## config.mk

```make
export PLATFORM = asap7
export DESIGN_NAME = stream_inference_scheduler
export DESIGN_NICKNAME = d
export VERILOG_FILES = /design/src/rtl/nn_ctrl_pkg.sv /design/src/rtl/sync_edge_detect.sv /design/src/rtl/stream_inference_scheduler.sv
export SDC_FILE = /design/constraint.sdc
export NUM_CORES = 1
export LEC_CHECK = 0
export BUFFER_PORTS_ARGS = -buffer_cell BUFx2_ASAP7_75t_R
export CORE_UTILIZATION = 35
export CORNER = BC
export DETAILED_ROUTE_END_ITERATION = 7
export RECOVER_POWER = 25
export SYNTH_ARGS = -nofsm -noshare
export SYNTH_HDL_FRONTEND = slang
export SYNTH_HIERARCHICAL = 1
export SYNTH_MINIMUM_KEEP_SIZE = 0
export SYNTH_SLANG_ARGS = --single-unit
```

## constraint.sdc

```tcl
# times in ps, capacitances in fF
create_clock -name clk -period 205 [get_ports clk]
set_clock_uncertainty 5 [all_clocks]
set_input_delay 41 -clock clk [delete_from_list [all_inputs] [get_ports clk]]
set_output_delay 41 -clock clk [all_outputs]
set_load 2 [all_outputs]
```

## src/rtl/nn_ctrl_pkg.sv

```systemverilog
// nn_ctrl_pkg: shared FSM state encoding and sizing constants for the inference scheduler
// Contents: state_t (scheduler FSM states), STAGE_W (stage index width),
//           TIMEOUT_DEFAULT (default watchdog limit in cycles)
package nn_ctrl_pkg;
    localparam int STAGE_W         = 2;
    localparam int TIMEOUT_DEFAULT = 65535;
    typedef enum logic [2:0] {
        ST_IDLE        = 3'd0,
        ST_STREAM      = 3'd1,
        ST_DRAIN       = 3'd2,
        ST_WAIT_RESULT = 3'd3,
        ST_ERR         = 3'd4
    } state_t;
endpackage

```

## src/rtl/sync_edge_detect.sv

```systemverilog
// sync_edge_detect: rising-edge detector for a clk-synchronous level signal
// Ports: clk (rising-edge clock), rst_n (async active-low reset),
//        i_sig (level input), o_rise (combinational pulse on 0->1 of i_sig)
module sync_edge_detect (
    input  logic clk,
    input  logic rst_n,
    input  logic i_sig,
    output logic o_rise
);
    logic r_prev;
    logic r_armed;
    // r_armed suppresses the first cycle after reset so a level already high
    // when reset releases is not mistaken for an edge
    always_ff @(posedge clk or negedge rst_n) begin
        if (!rst_n) begin
            r_prev  <= 1'b0;
            r_armed <= 1'b0;
        end else begin
            r_prev  <= i_sig;
            r_armed <= 1'b1;
        end
    end
    assign o_rise = r_armed & i_sig & ~r_prev;
endmodule

```

## src/rtl/stream_inference_scheduler.sv

```systemverilog
// stream_inference_scheduler: sequences one video frame through a layered NN pipeline
// Ports: clk, rst_n (async active-low); VSYNC/HSYNC frame and line syncs;
//        layer_done (per-stage done pulses), result_done/result_in (output layer);
//        clear_err (leaves ERR); frame_start, stream_enable, busy, stage, line_count,
//        result_out/result_valid, frames_dropped, timeout_err (sticky watchdog flag)
module stream_inference_scheduler
    import nn_ctrl_pkg::*;
#(
    parameter int NUM_LAYERS     = 3,
    parameter int TIMEOUT_CYCLES = TIMEOUT_DEFAULT,
    parameter int LINE_W         = 10
) (
    input  logic                  clk,
    input  logic                  rst_n,
    input  logic                  VSYNC,
    input  logic                  HSYNC,
    input  logic [NUM_LAYERS-2:0] layer_done,
    input  logic                  result_done,
    input  logic [3:0]            result_in,
    input  logic                  clear_err,
    output logic                  frame_start,
    output logic                  stream_enable,
    output logic                  busy,
    output logic [STAGE_W-1:0]    stage,
    output logic [LINE_W-1:0]     line_count,
    output logic [3:0]            result_out,
    output logic                  result_valid,
    output logic [15:0]           frames_dropped,
    output logic                  timeout_err
);
    localparam int WD_W = $clog2(TIMEOUT_CYCLES + 1);

    state_t                  r_state;
    logic [STAGE_W-1:0]      r_stage;
    logic [WD_W-1:0]         r_wdog;
    logic [LINE_W-1:0]       r_line_count;
    logic                    r_frame_start;
    logic [3:0]              r_result_out;
    logic                    r_result_valid;
    logic [15:0]             r_frames_dropped;
    logic                    r_timeout_err;

    logic                    w_vs_rise;
    logic                    w_hs_rise;
    logic [NUM_LAYERS-2:0]   w_done_mask;
    logic                    w_stage_done;
    logic                    w_running;
    logic                    w_expired;

    sync_edge_detect u_vs (.clk(clk), .rst_n(rst_n), .i_sig(VSYNC), .o_rise(w_vs_rise));
    sync_edge_detect u_hs (.clk(clk), .rst_n(rst_n), .i_sig(HSYNC), .o_rise(w_hs_rise));

    // Only the done bit of the awaited stage is accepted; others are ignored
    assign w_done_mask  = (NUM_LAYERS-1)'(1) << r_stage;
    assign w_stage_done = |(layer_done & w_done_mask);
    assign w_running    = (r_state == ST_STREAM) || (r_state == ST_DRAIN) || (r_state == ST_WAIT_RESULT);
    // Expiry is taken on the edge where the counter would reach the limit
    assign w_expired    = w_running && (r_wdog == WD_W'(TIMEOUT_CYCLES - 1));

    always_ff @(posedge clk or negedge rst_n) begin
        if (!rst_n) begin
            r_state          <= ST_IDLE;
            r_stage          <= '0;
            r_wdog           <= '0;
            r_line_count     <= '0;
            r_frame_start    <= 1'b0;
            r_result_out     <= '0;
            r_result_valid   <= 1'b0;
            r_frames_dropped <= '0;
            r_timeout_err    <= 1'b0;
        end else begin
            r_frame_start  <= 1'b0;
            r_result_valid <= 1'b0;
            r_wdog         <= w_running ? r_wdog + 1'b1 : '0;
            if (w_vs_rise && r_state != ST_IDLE && r_frames_dropped != 16'hFFFF)
                r_frames_dropped <= r_frames_dropped + 1'b1;
            if (w_hs_rise && r_state == ST_STREAM && r_line_count != '1)
                r_line_count <= r_line_count + 1'b1;
            if (w_expired) begin
                r_state       <= ST_ERR;
                r_timeout_err <= 1'b1;
                r_stage       <= '0;
                r_wdog        <= '0;
            end else begin
                case (r_state)
                    ST_IDLE: if (w_vs_rise) begin
                        r_state       <= ST_STREAM;
                        r_frame_start <= 1'b1;
                        r_line_count  <= '0;
                        r_wdog        <= '0;
                    end
                    ST_STREAM: if (w_stage_done) begin
                        r_state <= (NUM_LAYERS == 2) ? ST_WAIT_RESULT : ST_DRAIN;
                        r_stage <= STAGE_W'(1);
                        r_wdog  <= '0;
                    end
                    ST_DRAIN: if (w_stage_done) begin
                        r_stage <= r_stage + 1'b1;
                        r_wdog  <= '0;
                        if (r_stage == STAGE_W'(NUM_LAYERS - 2))
                            r_state <= ST_WAIT_RESULT;
                    end
                    ST_WAIT_RESULT: if (result_done) begin
                        r_result_out   <= result_in;
                        r_result_valid <= 1'b1;
                        r_state        <= ST_IDLE;
                        r_stage        <= '0;
                        r_wdog         <= '0;
                    end
                    ST_ERR: if (clear_err) begin
                        r_state       <= ST_IDLE;
                        r_timeout_err <= 1'b0;
                    end
                    default: r_state <= ST_IDLE;
                endcase
            end
        end
    end

    assign frame_start    = r_frame_start;
    assign stream_enable  = (r_state == ST_STREAM);
    assign busy           = (r_state != ST_IDLE);
    assign stage          = (r_state == ST_DRAIN || r_state == ST_WAIT_RESULT) ? r_stage : '0;
    assign line_count     = r_line_count;
    assign result_out     = r_result_out;
    assign result_valid   = r_result_valid;
    assign frames_dropped = r_frames_dropped;
    assign timeout_err    = r_timeout_err;
endmodule
```

# == Yosys cells after proc, flatten, opt, wreduce, memory -nomap -nowiden ==
# Index checks and enable logic that the tools add are counted.
# totals
register_bits,57
latch_bits,0
ramBits,0
mem_bits_ro,0
in_bits,12
output_inout_bits,37
wordCells,91
mem_count,0
# classes
add_sub_neg,4
multipliers,0
div_mod_pow,0
magnitude_cmp,0
n_eq_ne,14
shift,1
muxes,33
bitwise_logic,8
n_reduce_logical,19
# op_table
cell,n
$mux W16,5
$pmux W16 S3,1
$mux W10,4
$add A16 B1 Y16 const B,2
$mux W3,7
$eq A16 B16 Y1 const B,1
$ne A16 B16 Y1 const B,1
$pmux W3 S5,1
$ne A3 B3 Y1 const B,4
$add A10 B1 Y10 const B,1
$mux W2,5
$ne A10 B10 Y1 const B,1
$mux W1,9
$eq A3 B2 Y1 const B,2
$pmux W2 S3,1
$reduce_and A6 Y1,1
$logic_and A1 B1 Y1,5
$and A1 B1 Y1,4
$reduce_and A4 Y1,1
$reduce_bool A2 Y1,2
$reduce_bool A4 Y1,1
$reduce_or A2 Y1,2
$eq A3 B1 Y1 const B,1
$eq A3 B3 Y1 const B,1
other kinds (12),16

# == Longest topological paths before layout ==
# Gate-level depths: netlist (run 1).
# depth
depth_word,8
depth_mapped,8
ltp_nobuf,8

# == By module ==
# Netlist (run 1), hierarchy kept.
# by_module_without_submodules
module,n_inst,cells_each,area_per_inst_um2,seq_area_each_um2
stream_inference_scheduler,1,281,40.737,20.470
sync_edge_detect,2,5,0.962,0.758

# == Least setup slack after synthesis (run 1) ==
# Ideal clock, no wire load.
# synth_path
path_type,reg-to-reg
from,"reg r_frames_dropped[0], in the netlist frames_dropped[0]"
to,"reg r_frames_dropped[11], in the netlist frames_dropped[11]"
setup_time_ps,14.7
arrival_time_ps,210.9
required_ps,185.3
slack_ps,-25.6
path_stages_with_launch,7
path_buffers,0
synth_period_minus_slack_ps,230.6
path_cell_list,DFFASRHQNx1 OR4x1 OR5x1 OAI21x1 OR3x2 OR3x1 XNOR2x2
# synth_between
elab_chain_cells,2
elab_cells_between_ends,3
cone_classes,add/sub: 1; eq/ne: 1; reduce/logical: 1
# synth_rtl
item,line_no,rtl
from (decl),stream_inference_scheduler.sv:40,logic [15:0] r_frames_dropped;
from (signal assigned),stream_inference_scheduler.sv:76,r_frames_dropped <= r_frames_dropped + 1'b1;
"parallel branches: the longest is 2 deep, another holds $add A16 B1 Y16",n/a,
# Several ways; the timed one is not identified.
# A chain may end at the register's enable or synchronous reset.

# == Final worst setup path (run 1) ==
# layout_path
from,reg r_wdog[2]
to,reg r_wdog[15]
# layout_between
elab_chain_cells,5
elab_cells_between_ends,9
cone_classes,add/sub: 1; eq/ne: 1; mux: 6; reduce/logical: 1
# layout_rtl
item,line_no,rtl
from (decl),stream_inference_scheduler.sv:35,logic [WD_W-1:0] r_wdog;
from (signal assigned),stream_inference_scheduler.sv:74,r_wdog <= w_running ? r_wdog + 1'b1 : '0;
$add A16 B1 Y16,stream_inference_scheduler.sv:74,
$mux W16,stream_inference_scheduler.sv:74,
$mux W16 (on tied branches),n/a,
$pmux W16 S3,stream_inference_scheduler.sv:85,case (r_state)
$mux W16 (*),stream_inference_scheduler.sv:79,if (w_expired) begin
# Every way passes the cells marked *; elsewhere a longest branch is shown, timed or not.

==> results_tabular.tex, run 1 <==
\begin{tabular}{lr}
\hline
Metric & Value \\
\hline
\multicolumn{2}{l}{\textbf{Status}} \\
Outcome & finished with violations \\
Violated checks & negative setup slack \\
\multicolumn{2}{l}{\textbf{Clock tree}} \\
Root Driver & BUFx4\_ASAP7\_75t\_R \\
Clock latency reported for the late side of the worst-skew pair & approximately 46 ps \\
Clock tree from TritonCTS & built \\
Clock buffer count from CTS & 9 \\
Maximum clock path buffer count & 2 \\
Clock slew at the register clock pins of the worst setup and hold paths & roughly 15 ps \\
Number of levels in the clock H-tree & 3 \\
Number of sinks handled by clock tree synthesis & 58 \\
\multicolumn{2}{l}{\textbf{Timing}} \\
Transition time of the tightest slew-check pin & $\sim$71 ps \\
Final Hold Viols & 0 \\
Final critical delay including setup and external delays & $\sim$220 ps \\
Max-slew violation count & 0 \\
Final worst setup slack & -10.7 ps \\
Setup Viol. Count Final & 18 \\
Unrepaired setup endpoints after global routing & yes \\
Worst relative slew slack & 77.8\% \\
Crit share post-route & 105\% \\
Peak clock frequency supported by timing & 4640 MHz \\
\multicolumn{2}{l}{\textbf{Synth}} \\
Post-synthesis async set-or-reset flop share & between 90\% and 100\% \\
\#FFs+latches synth & 58 \\
Synth top area share & between 50\% and 60\% \\
Most frequent cell after synthesis & DFFASRHQNx1\_ASAP7\_75t\_R \\
Syn avg cell area & between 0.1 and 0.15 um\^{}2 \\
Top cells by area in the synthesized netlist & DFFASRHQNx1\_ASAP7\_75t\_R, INVx1\_ASAP7\_75t\_R, NAND2x1\_ASAP7\_75t\_R \\
Cell area after technology mapping & 42.7 um\^{}2 \\
Most used DFF post-synth & DFFASRHQNx1\_ASAP7\_75t\_R \\
Synth area leader & DFFASRHQNx1\_ASAP7\_75t\_R \\
Number of instances in the synthesized netlist & roughly 290 \\
Synth Warn \# & 34 \\
Top cell types by occurrence after synthesis & DFFASRHQNx1\_ASAP7\_75t\_R, INVx1\_ASAP7\_75t\_R, NAND2x1\_ASAP7\_75t\_R \\
Register area share after synthesis & between 50\% and 60\% \\
Number of distinct standard cells referenced by the synthesized netlist & 30 \\
\multicolumn{2}{l}{\textbf{Cells and area}} \\
P\&R area growth vs syn & 46.5\% \\
Count of antenna diodes in the layout & 0 \\
Net count, final & $\sim$500 \\
Fraction of final layout cells with drive strength greater than 1 & approximately 45\% \\
Final core area utilization & between 50\% and 60\% \\
Filler instances & approximately 660 \\
Post-route design area & 62.5 um\^{}2 \\
\multicolumn{2}{l}{\textbf{Setup path}} \\
Kind of critical path & reg -> reg \\
Required @ worst endpoint & $\sim$230 ps \\
Crit-path max FO & 2 \\
Category of the worst setup path capture point & flip-flop \\
Launching element type of the critical path & flip-flop \\
Data arrival time at the worst-slack endpoint & 244 ps \\
\multicolumn{2}{l}{\textbf{Power}} \\
Ratio of total power to cell area & about 30000 nW/um\^{}2 \\
Leakage & around 38 nW \\
Power consumption & roughly 0.0019 W \\
Peak supply drop & 13.8 mV \\
\multicolumn{2}{l}{\textbf{Floorplanning}} \\
Die height & $\sim$13 um \\
Starting density of the core & roughly 36\% \\
Width of the die & between 10 and 15 um \\
Floorplan core area & roughly 120 um\^{}2 \\
IO Pins & 49 \\
Full die area & 170 um\^{}2 \\
Cell Rows & 40 \\
\multicolumn{2}{l}{\textbf{Global routing}} \\
First-pass GRT wire length & between 1000 and 1500 um \\
Leftover overflow at the end of global routing & 0 \\
Via count of the first global-routing pass & $\sim$3100 \\
Aggregate global-route resource usage & between 6 and 7\% \\
Maximum number of pins on one net before global-route repair & 23 \\
\multicolumn{2}{l}{\textbf{Route}} \\
DR pass1 iterations & 2 \\
Final routed DRC violation total & 0 \\
DR vias/cell & approximately 5.7 \\
Initial DRC count & 36 \\
Detail Route Antenna Nets & 0 \\
Wire length after detailed routing & 892 um \\
Wire per inst & approximately 1.5 um \\
Total via count in the routed design & approximately 3300 \\
\multicolumn{2}{l}{\textbf{Min path}} \\
Worst min-delay path class & in -> reg \\
\multicolumn{2}{l}{\textbf{Place}} \\
Buffers added on ports & 48 \\
Cell area after placement & 56.6 um\^{}2 \\
DPL Wire Length & 637 um \\
RePlAce Congestion & around 0.56 \\
\multicolumn{2}{l}{\textbf{Job}} \\
Number of max-cap violations & 0 \\
\hline
\end{tabular}
==> report_power, final <==
group	switching (W)	internal, W
registers	0.0000628	0.000454
clock network	0.000153	0.000252
logic	0.000454	0.000552
total	0.000669	0.00126
==> final cells by class <==
class	instances	area [um^2]	area share, %
Clock buffer	15	2.04	3.27
Inverter	52	2.38	3.80
Multi-Input combinational cell	176	18.8	30.1
Sequential cell	58	22.0	35.2
Tap cell	80	2.33	3.73
Tie cell	60	2.62	4.20
Timing Repair Buffer	140	12.3	19.8
==> routing by layer <==
layer	routed length, um	GRT usage [%]
M7	0	0
M6	0	0
M5	31	2.39
M4	77	2.36
M3	428	12.5
M2	354	14.3
==> critical path, stage by stage (launching register included) <==
cell and delay (ps):
DFFASRHQNx1_ASAP7_75t_R 44, BUFx3_ASAP7_75t_R 17, OR4x2_ASAP7_75t_R 33, OR3x1_ASAP7_75t_R 23, OR2x2_ASAP7_75t_R 20, OR3x1_ASAP7_75t_R 23
XOR2x2_ASAP7_75t_R 25, AND2x2_ASAP7_75t_R 14
==> cells by family after synthesis <==
group,count (synthesis),share of synthesized area [%]
buf+inv,56,6.29
compound gates,40,10.2
xor+xnor,17,6.39
simple gates,117,25.3
other cells,3,0.308
flops,58,51.5
==> stage by stage <==
step / hold WS, ps / setup WS (ps) / instances / setup TNS, ps
after floorplan: 19.1 / -21.9 / 348 / -302
after global placement: 38.0 / -7.40 / 538 / -86.0
after detailed placement: 38.1 / -8.19 / 538 / -96.4
after CTS: 1.42 / -10.2 / 568 / -96.8
after global routing: 0.104 / -15.1 / 581 / -208
final: 2.60 / -10.7 / 581 / -96.2
==> flip-flops by register name, summed over array words and instances (netlist names) <==
signal and flops:
frames_dropped 16, r_wdog 16, line_count 10, result_out 4, r_state 3, r_stage 2, frame_start 1, result_valid 1
timeout_err 1, u_hs/r_armed 1, u_hs/r_prev 1, u_vs/r_armed 1, u_vs/r_prev 1
==> worst paths after layout <==
| path | from | depth (start not counted) | endpoint | slack [ps] |
|---|---|---|---|---|
| max in group asynchronous | rst_n | 3 | line_count[6]$_DFF_PN0_ | 119 |
| min in group asynchronous | rst_n | 2 | frames_dropped[1]$_DFFE_PN0P_ | 8 |
| max | r_wdog[2]$_DFF_PN0_ | 7 | r_wdog[15]$_DFF_PN0_ | -11 |
| min | result_in[0] | 2 | result_out[0]$_DFFE_PN0P_ | 3 |
| max reg2reg | r_wdog[2]$_DFF_PN0_ | 7 | r_wdog[15]$_DFF_PN0_ | -11 |
| min reg2reg | timeout_err$_DFFE_PN0P_ | 2 | timeout_err$_DFFE_PN0P_ | 46 |
==> cells in the final DEF, fill, tap and decap left out, types with 4 or more instances in the layout <==
| cell | n |
|---|---|
| INVx2_ASAP7_75t_R | 5 |
| DFFASRHQNx1_ASAP7_75t_R | 58 |
| OR3x1_ASAP7_75t_R | 17 |
| OA21x2_ASAP7_75t_R | 6 |
| XNOR2x2_ASAP7_75t_R | 11 |
| OR5x1_ASAP7_75t_R | 4 |
| XOR2x2_ASAP7_75t_R | 6 |
| BUFx3_ASAP7_75t_R | 77 |
| TIEHIx1_ASAP7_75t_R | 60 |
| OR4x1_ASAP7_75t_R | 10 |
| NOR2x1_ASAP7_75t_R | 7 |
| BUFx2_ASAP7_75t_R | 50 |
| OAI21x1_ASAP7_75t_R | 13 |
| NAND2x1_ASAP7_75t_R | 19 |
| BUFx4_ASAP7_75t_R | 9 |
| AND2x2_ASAP7_75t_R | 13 |
| INVx1_ASAP7_75t_R | 46 |
| BUFx6f_ASAP7_75t_R | 14 |
| AO21x1_ASAP7_75t_R | 13 |
| AND3x1_ASAP7_75t_R | 18 |
| OR2x2_ASAP7_75t_R | 14 |
==> repair_timing <==
| action | 4_1_cts | 5_1_grt |
|---|---|---|
| resized for setup | 12 | 19 |
| setup buffers | 11 | 11 |
| cloned | 1 | 1 |
| endpoints found under the hold margin | 18 | 1 |
| pin swaps | 20 | 9 |
| hold buffers | 3 | 1 |
| setup endpoints to repair | 36 | 47 |
No activity file was read; power rests on OpenSTA's default activity.
==> inputs of run 2 (changes only) <==
Settings changed: ABC_CLOCK_PERIOD_IN_PS set to 205, CTS_BUF_LIST set to BUFx4_ASAP7_75t_R BUFx8_ASAP7_75t_R, SYNTH_HIERARCHICAL 1 to unset, SYNTH_MINIMUM_KEEP_SIZE 0 to unset.
==> results_tabular.tex, run 2 <==
\begin{tabular}{lr}
\hline
Metric & Value \\
\hline
\multicolumn{2}{l}{\textbf{Synth}} \\
Most used DFF post-synth & DFFASRHQNx1\_ASAP7\_75t\_R (unchanged) \\
Synth Warn \# & 1 (was 34) \\
Number of instances in the synthesized netlist & 289 (was 291) \\
Syn avg cell area & 0.147 um\^{}2 (about the same) \\
Synth area leader & DFFASRHQNx1\_ASAP7\_75t\_R (unchanged) \\
Top cell types by occurrence after synthesis & DFFASRHQNx1\_ASAP7\_75t\_R, INVx1\_ASAP7\_75t\_R, NAND2x1\_ASAP7\_75t\_R, OR3x1\_ASAP7\_75t\_R, AND3x1\_ASAP7\_75t\_R (was DFFASRHQNx1\_ASAP7\_75t\_R, INVx1\_ASAP7\_75t\_R, NAND2x1\_ASAP7\_75t\_R) \\
Synth top area share & 50.9\% (was 51.5\%) \\
Post-synthesis async set-or-reset flop share & 100\% (unchanged) \\
Top cells by area in the synthesized netlist & DFFASRHQNx1\_ASAP7\_75t\_R, INVx1\_ASAP7\_75t\_R, NAND2x1\_ASAP7\_75t\_R (unchanged) \\
Number of distinct standard cells referenced by the synthesized netlist & 30 (unchanged) \\
Most frequent cell after synthesis & DFFASRHQNx1\_ASAP7\_75t\_R (unchanged) \\
Register area share after synthesis & 50.9\% (was 51.5\%) \\
Cell area after technology mapping & 42.4 um\^{}2 (was 42.7 um\^{}2) \\
\#FFs+latches synth & 57 (was 58) \\
\multicolumn{2}{l}{\textbf{Clock tree}} \\
Number of levels in the clock H-tree & 3 (unchanged) \\
Clock buffer count from CTS & 9 (unchanged) \\
Clock tree from TritonCTS & built (unchanged) \\
Maximum clock path buffer count & 2 (unchanged) \\
Root Driver & BUFx4\_ASAP7\_75t\_R (unchanged) \\
Number of sinks handled by clock tree synthesis & 57 (was 58) \\
Clock latency reported for the late side of the worst-skew pair & 46 ps (about the same) \\
Clock slew at the register clock pins of the worst setup and hold paths & 15 ps (about the same) \\
\multicolumn{2}{l}{\textbf{Route}} \\
DR pass1 iterations & 4 (was 2) \\
Initial DRC count & 55 (was 36) \\
Wire per inst & 1.48 um (was 1.54 um) \\
DR vias/cell & 5.78 (was 5.70) \\
Total via count in the routed design & 3285 (was 3313) \\
Detail Route Antenna Nets & 0 (unchanged) \\
Wire length after detailed routing & 841 um (was 892 um) \\
Final routed DRC violation total & 0 (unchanged) \\
\multicolumn{2}{l}{\textbf{Min path}} \\
Hold path startpoint & result\_in[1] (was result\_in[0]) \\
Worst min-delay path class & in -> reg (unchanged) \\
WHS Path Cells & 2 (unchanged) \\
Endpoint, Worst Hold & result\_out[1]\$\_DFFE\_PN0P\_ (was result\_out[0]\$\_DFFE\_PN0P\_) \\
\multicolumn{2}{l}{\textbf{Cells and area}} \\
Net count, final & 496 (was 509) \\
Fraction of final layout cells with drive strength greater than 1 & 41.2\% (was 45.3\%) \\
Count of antenna diodes in the layout & 0 (unchanged) \\
Most used cells in the layout excluding fill and tap cells & BUFx3\_ASAP7\_75t\_R, TIEHIx1\_ASAP7\_75t\_R, DFFASRHQNx1\_ASAP7\_75t\_R (unchanged) \\
Area of combinational cells with multiple inputs & 18.9 um\^{}2 (was 18.8 um\^{}2) \\
Total area of sequential cells & 21.6 um\^{}2 (was 22.0 um\^{}2) \\
Filler instances & 638 (was 662) \\
Non-filler cells in the finished layout & 568 (was 581) \\
Commonest non-fill, non-tap cell in the layout & BUFx3\_ASAP7\_75t\_R (unchanged) \\
P\&R area growth vs syn & 41.8\% (was 46.5\%) \\
\multicolumn{2}{l}{\textbf{Place}} \\
RePlAce Congestion & 0.516 (was 0.557) \\
Cells after DPL & 536 (was 538) \\
DPL Wire Length & 624 um (was 637 um) \\
Setup WS pre-CTS & -5.92 ps (was -8.19 ps) \\
Buffers added on ports & 48 (unchanged) \\
\multicolumn{2}{l}{\textbf{Timing}} \\
Hold Worst Slack & 2.27 ps (was 2.60 ps) \\
Unrepaired setup endpoints after global routing & yes (unchanged) \\
Max-slew violation count & 0 (unchanged) \\
Final Hold Viols & 0 (unchanged) \\
Final worst setup slack & -5.64 ps (was -10.7 ps) \\
Worst relative slew slack & 77.9\% (was 77.8\%) \\
Peak clock frequency supported by timing & 4750 MHz (was 4640 MHz) \\
Transition time of the tightest slew-check pin & 70.6 ps (was 71.1 ps) \\
Crit share post-route & 103\% (was 105\%) \\
Setup Viol. Count Final & 22 (was 18) \\
Final critical delay including setup and external delays & 211 ps (was 216 ps) \\
\multicolumn{2}{l}{\textbf{Floorplanning}} \\
Die height & 13.0 um (about the same) \\
Width of the die & 13.0 um (about the same) \\
Floorplan core area & 118 um\^{}2 (unchanged) \\
IO Pins & 49 (unchanged) \\
Full die area & 169 um\^{}2 (was 170 um\^{}2) \\
Cell Rows & 40 (unchanged) \\
Starting density of the core & 35.8\% (was 36.0\%) \\
\multicolumn{2}{l}{\textbf{Power}} \\
P\_int & 0.00113 W (was 0.00126 W) \\
Peak supply drop & 13.1 mV (was 13.8 mV) \\
Switching Share & 37.1\% (was 34.7\%) \\
Switching power of the nets & 0.000668 W (was 0.000669 W) \\
Ratio of total power to cell area & 29900 nW/um\^{}2 (was 30800 nW/um\^{}2) \\
Clock share of power & 17.9\% (was 21.0\%) \\
Part of the total power dissipated in sequential elements & 28.7\% (was 26.8\%) \\
Power consumption & 0.00180 W (was 0.00193 W) \\
Share of total power in combinational logic & 53.4\% (was 52.2\%) \\
Leakage & 33.6 nW (was 38.2 nW) \\
\multicolumn{2}{l}{\textbf{Setup path}} \\
Worst reg2reg endpoint & r\_wdog[13]\$\_DFF\_PN0\_ (was r\_wdog[15]\$\_DFF\_PN0\_) \\
Flop2flop setup slack & -6 ps (was -11 ps) \\
CP peak stage delay & 43 ps (was 44 ps) \\
Launching element type of the critical path & flip-flop (unchanged) \\
CP delay by family, top & buffers and inverters (was simple AND/OR/NAND/NOR gates) \\
Cell repeated most along the worst path & BUFx6f\_ASAP7\_75t\_R (was OR3x1\_ASAP7\_75t\_R) \\
Number of cells on the worst reg-to-reg path & 8 (was 7) \\
Reg-to-reg critical path startpoint & r\_state[1]\$\_DFFE\_PN0P\_ (was r\_wdog[2]\$\_DFF\_PN0\_) \\
Category of the worst setup path capture point & flip-flop (unchanged) \\
Crit-path max FO & 8 (was 2) \\
Crit path max-delay cell type & DFFASRHQNx1\_ASAP7\_75t\_R (unchanged) \\
Required @ worst endpoint & 232 ps (was 234 ps) \\
Cell-by-cell trace of the critical path & BUFx3 -> BUFx6f -> XNOR2x2 -> AO21x2 -> AO21x1 -> NOR2x1 -> BUFx6f -> AND3x1 (was BUFx3 -> OR4x2 -> OR3x1 -> OR2x2 -> OR3x1 -> XOR2x2 -> AND2x2) \\
Data arrival time at the worst-slack endpoint & 237 ps (was 244 ps) \\
Kind of critical path & reg -> reg (unchanged) \\
Critical path buffer and inverter count & 3 (was 1) \\
\multicolumn{2}{l}{\textbf{Status}} \\
Violated checks & negative setup slack (unchanged) \\
Outcome & finished with violations (unchanged) \\
\multicolumn{2}{l}{\textbf{Global routing}} \\
Maximum number of pins on one net before global-route repair & 22 (was 23) \\
First-pass GRT wire length & 1400 um (about the same) \\
Leftover overflow at the end of global routing & 0 (unchanged) \\
Aggregate global-route resource usage & 6.40\% (was 6.41\%) \\
Via count of the first global-routing pass & 3199 (was 3125) \\
\multicolumn{2}{l}{\textbf{Job}} \\
Number of max-cap violations & 0 (unchanged) \\
\hline
\end{tabular}
==> run 2: cell types whose count changed in the layout (fill, tap and decap cells not counted), moves of 4 or more <==
cell / previous run / this run
INVx2_ASAP7_75t_R: 5 / 0
BUFx6f_ASAP7_75t_R: 14 / 7
AO21x1_ASAP7_75t_R: 13 / 9
AOI21x1_ASAP7_75t_R: 0 / 5
XOR2x2_ASAP7_75t_R: 6 / 2
AND3x1_ASAP7_75t_R: 18 / 22
OR3x1_ASAP7_75t_R: 17 / 22
BUFx3_ASAP7_75t_R: 77 / 73
NOR2x1_ASAP7_75t_R: 7 / 11
==> run 2: worst reg2reg max path, stage delays in order, from the launching register on <==
cell and delay, ps:
DFFASRHQNx1_ASAP7_75t_R 43, BUFx3_ASAP7_75t_R 19, BUFx6f_ASAP7_75t_R 14, XNOR2x2_ASAP7_75t_R 25, AO21x2_ASAP7_75t_R 19, AO21x1_ASAP7_75t_R 19
NOR2x1_ASAP7_75t_R 15, BUFx6f_ASAP7_75t_R 18, AND3x1_ASAP7_75t_R 19
==> run 2: per-stage QoR <==
stage,cell area (um^2),TNS [ps],utilization [%]
final,60.1,-77.6,50.8
after global routing,60.1,-216,50.8
after CTS,59.6,-71.3,50.3
after detailed placement,56.3,-49.0,47.6
after global placement,56.3,-26.8,47.6
after floorplan,45.0,-237,-
==> run 2: final cells by class <==
type / instances / area share [%]
timing repair buffer: 131 / 18.5
clock buffer: 11 / 2.11
tap: 80 / 3.88
clock inverter: 4 / 0.558
tie: 58 / 4.22
inverter: 46 / 3.44
sequential: 57 / 35.9
multi-input combinational: 181 / 31.4
==> run 2: worst max path at each step <==
stage                           start                       endpoint  slack, ps  depth (start not counted)
2_1_floorplan  r_state[0]$_DFFE_PN0P_  frames_dropped[7]$_DFFE_PN0P_        -28                          7
3_3_place_gp                    VSYNC  frames_dropped[8]$_DFFE_PN0P_         -6                          8
3_5_place_dp                    VSYNC  frames_dropped[8]$_DFFE_PN0P_         -6                          8
4_1_cts           r_wdog[7]$_DFF_PN0_         r_state[0]$_DFFE_PN0P_         -5                          7
5_1_grt        r_state[1]$_DFFE_PN0P_           r_wdog[13]$_DFF_PN0_        -10                          8
6_report       r_state[1]$_DFFE_PN0P_           r_wdog[13]$_DFF_PN0_         -6                          8
==> run 2: cells by family (layout without fill, tap and decap cells) <==
logic type	count (synthesis)	count (layout)	share of synthesized area, %
AOI/OAI and AO/OA	39	39	9.97
xor gates and xnor gates	15	15	5.74
buffers and inverters	51	192	5.88
DFF	57	57	50.9
other	1	58	0.103
and+or+nand+nor	126	127	27.4
==> run 2: power groups by stage <==
stage	sequential, W	clock (W)	combinational, W
after floorplan	0.000555	0	0.000550
after global placement	0.000525	0	0.000858
after detailed placement	0.000526	0	0.000864
after CTS	0.000518	0.000329	0.000949
after global routing	0.000523	0.000343	0.00101
final	0.000516	0.000323	0.000961
==> run 2: what timing repair did <==
item / in CTS / in global routing
setup buffers: 8 / 3
endpoints found under the setup margin: 19 / 36
endpoints found under the hold margin: 6 / 2
gates resized for setup: 16 / 4
pin swaps: 11 / 11
cloned: 1 / 1
hold buffers: 2 / 2
==> run 2: metal layers <==
layer	track usage, %	wire (um)
M2	13.8	317
M3	12.9	435
M4	2.56	61
M5	2.15	26
M6	0	0
M7	0	0
==> inputs of run 3 (changes only) <==
Settings changed: RECOVER_POWER 25 to 50.
==> results_tabular.tex, run 3 (same netlist as run 2, synthesis figures left out) <==
\begin{tabular}{lr}
\hline
Metric & Value \\
\hline
\multicolumn{2}{l}{\textbf{Clock tree}} \\
Maximum clock path buffer count & 2 (unchanged) \\
Number of sinks handled by clock tree synthesis & 57 (unchanged) \\
Clock buffer count from CTS & 9 (unchanged) \\
Clock tree from TritonCTS & built (unchanged) \\
Clock slew at the register clock pins of the worst setup and hold paths & 15 ps (about the same) \\
Number of levels in the clock H-tree & 3 (unchanged) \\
Clock latency reported for the late side of the worst-skew pair & 46 ps (about the same) \\
Root Driver & BUFx4\_ASAP7\_75t\_R (unchanged) \\
\multicolumn{2}{l}{\textbf{Timing}} \\
Unrepaired setup endpoints after global routing & yes (unchanged) \\
Total Neg Setup Slack & -77.1 ps (was -77.6 ps) \\
Final worst setup slack & -5.55 ps (was -5.64 ps) \\
Max-slew violation count & 0 (unchanged) \\
Final critical delay including setup and external delays & 211 ps (about the same) \\
Crit share post-route & 103\% (about the same) \\
Setup Viol. Count Final & 22 (unchanged) \\
Worst relative slew slack & 78.7\% (was 77.9\%) \\
Hold Worst Slack & 2.28 ps (was 2.27 ps) \\
Peak clock frequency supported by timing & 4750 MHz (about the same) \\
Transition time of the tightest slew-check pin & 68.1 ps (was 70.6 ps) \\
Final Hold Viols & 0 (unchanged) \\
\multicolumn{2}{l}{\textbf{Power}} \\
Leakage & 33.5 nW (was 33.6 nW) \\
Ratio of total power to cell area & 30000 nW/um\^{}2 (was 29900 nW/um\^{}2) \\
Peak supply drop & 13.1 mV (about the same) \\
\multicolumn{2}{l}{\textbf{Setup path}} \\
Number of cells on the worst reg-to-reg path & 8 (unchanged) \\
Crit-path max FO & 8 (unchanged) \\
Worst reg2reg endpoint & r\_wdog[13]\$\_DFF\_PN0\_ (unchanged) \\
Launching element type of the critical path & flip-flop (unchanged) \\
Category of the worst setup path capture point & flip-flop (unchanged) \\
Kind of critical path & reg -> reg (unchanged) \\
First element of the critical path & r\_state[1]\$\_DFFE\_PN0P\_ (unchanged) \\
Reg-to-reg critical path startpoint & r\_state[1]\$\_DFFE\_PN0P\_ (unchanged) \\
Flop2flop setup slack & -6 ps (about the same) \\
Required @ worst endpoint & 232 ps (about the same) \\
Data arrival time at the worst-slack endpoint & 237 ps (about the same) \\
\multicolumn{2}{l}{\textbf{Floorplanning}} \\
Cell Rows & 40 (unchanged) \\
IO Pins & 49 (unchanged) \\
Floorplan core area & 118 um\^{}2 (unchanged) \\
Die height & 13.0 um (unchanged) \\
Width of the die & 13.0 um (unchanged) \\
Full die area & 169 um\^{}2 (unchanged) \\
Starting density of the core & 35.8\% (unchanged) \\
\multicolumn{2}{l}{\textbf{Cells and area}} \\
P\&R area growth vs syn & 41.6\% (was 41.8\%) \\
Net count, final & 496 (unchanged) \\
Commonest non-fill, non-tap cell in the layout & BUFx3\_ASAP7\_75t\_R (unchanged) \\
Count of antenna diodes in the layout & 0 (unchanged) \\
Most used cells in the layout excluding fill and tap cells & BUFx3\_ASAP7\_75t\_R, TIEHIx1\_ASAP7\_75t\_R, DFFASRHQNx1\_ASAP7\_75t\_R (unchanged) \\
Fraction of final layout cells with drive strength greater than 1 & 41.2\% (unchanged) \\
\multicolumn{2}{l}{\textbf{Global routing}} \\
Leftover overflow at the end of global routing & 0 (unchanged) \\
First-pass GRT wire length & 1400 um (unchanged) \\
Maximum number of pins on one net before global-route repair & 22 (unchanged) \\
Aggregate global-route resource usage & 6.40\% (unchanged) \\
Via count of the first global-routing pass & 3199 (unchanged) \\
\multicolumn{2}{l}{\textbf{Route}} \\
Initial DRC count & 55 (unchanged) \\
Wire length after detailed routing & 840 um (was 841 um) \\
DR vias/cell & 5.77 (was 5.78) \\
Total via count in the routed design & 3275 (was 3285) \\
DR pass1 iterations & 4 (unchanged) \\
Final routed DRC violation total & 0 (unchanged) \\
Wire per inst & 1.48 um (about the same) \\
Detail Route Antenna Nets & 0 (unchanged) \\
\multicolumn{2}{l}{\textbf{Status}} \\
Outcome & finished with violations (unchanged) \\
Violated checks & negative setup slack (unchanged) \\
\multicolumn{2}{l}{\textbf{Place}} \\
DPL Wire Length & 624 um (unchanged) \\
Buffers added on ports & 48 (unchanged) \\
RePlAce Congestion & 0.516 (unchanged) \\
\multicolumn{2}{l}{\textbf{Min path}} \\
Worst min-delay path class & in -> reg (unchanged) \\
Endpoint, Worst Hold & result\_out[1]\$\_DFFE\_PN0P\_ (unchanged) \\
WHS Path Cells & 2 (unchanged) \\
Hold path startpoint & result\_in[1] (unchanged) \\
\multicolumn{2}{l}{\textbf{Job}} \\
Number of max-cap violations & 0 (unchanged) \\
\hline
\end{tabular}
==> run 3: cell types whose count changed in the layout (fill, tap and decap cells not counted) <==
cell	previous run	this run
BUFx2_ASAP7_75t_R	51	52
BUFx6f_ASAP7_75t_R	7	6
==> run 3: worst max-delay path by stage <==
stage                                    endpoint  slack (ps)
floorplan           frames_dropped[7]$_DFFE_PN0P_         -28
global placement    frames_dropped[8]$_DFFE_PN0P_          -6
detailed placement  frames_dropped[8]$_DFFE_PN0P_          -6
CTS                        r_state[0]$_DFFE_PN0P_          -5
global route                 r_wdog[13]$_DFF_PN0_         -10
finish                       r_wdog[13]$_DFF_PN0_          -6
==> run 3: stage by stage <==
stage / util, % / area [um^2] / total power (W) / setup WS, ps / instances
6_report: 50.7 / 60.1 / 0.00180 / -5.55 / 568
5_1_grt: 50.7 / 60.1 / 0.00187 / -10.5 / 568
4_1_cts: 50.3 / 59.6 / 0.00179 / -5.20 / 562
3_5_place_dp: 47.6 / 56.3 / 0.00139 / -5.92 / 536
3_3_place_gp: 47.6 / 56.3 / 0.00138 / -5.77 / 536
2_1_floorplan: - / 45.0 / 0.00111 / -27.8 / 346
==> run 3: what timing repair did <==
action	in CTS	in global routing
endpoints found under the setup margin	19	36
gates resized for setup	16	4
setup buffers	8	3
hold buffers	2	2
cloned	1	1
endpoints found under the hold margin	6	2
pin swaps	11	11
==> run 3: routing by layer <==
| layer | GRT usage, % | wire (um) |
|---|---|---|
| M7 | 0 | 0 |
| M3 | 12.9 | 433 |
| M5 | 2.15 | 26 |
| M2 | 13.8 | 317 |
| M4 | 2.56 | 62 |
| M6 | 0 | 0 |
==> run 3: critical path, cell delays in order, from the launching register on <==
cell	delay, ps
DFFASRHQNx1_ASAP7_75t_R	43
BUFx3_ASAP7_75t_R	19
BUFx6f_ASAP7_75t_R	13
XNOR2x2_ASAP7_75t_R	25
AO21x2_ASAP7_75t_R	19
AO21x1_ASAP7_75t_R	19
NOR2x1_ASAP7_75t_R	15
BUFx6f_ASAP7_75t_R	18
AND3x1_ASAP7_75t_R	19
==> run 3: power breakdown <==
| part | internal [W] | switching, W |
|---|---|---|
| Combinational | 0.000517 | 0.000444 |
| Sequential | 0.000455 | 0.0000606 |
| Clock | 0.000159 | 0.000163 |
| Total | 0.00113 | 0.000668 |
==> run 3: cell type report <==
type / count / area [um^2]
Inverter: 46 / 2.07
Tap cell: 80 / 2.33
Fill cell: 639 / 58.3
Sequential cell: 57 / 21.6
Tie cell: 58 / 2.54
Clock buffer: 11 / 1.27
Timing Repair Buffer: 131 / 11.1
Clock inverter: 4 / 0.335
Multi-Input combinational cell: 181 / 18.9
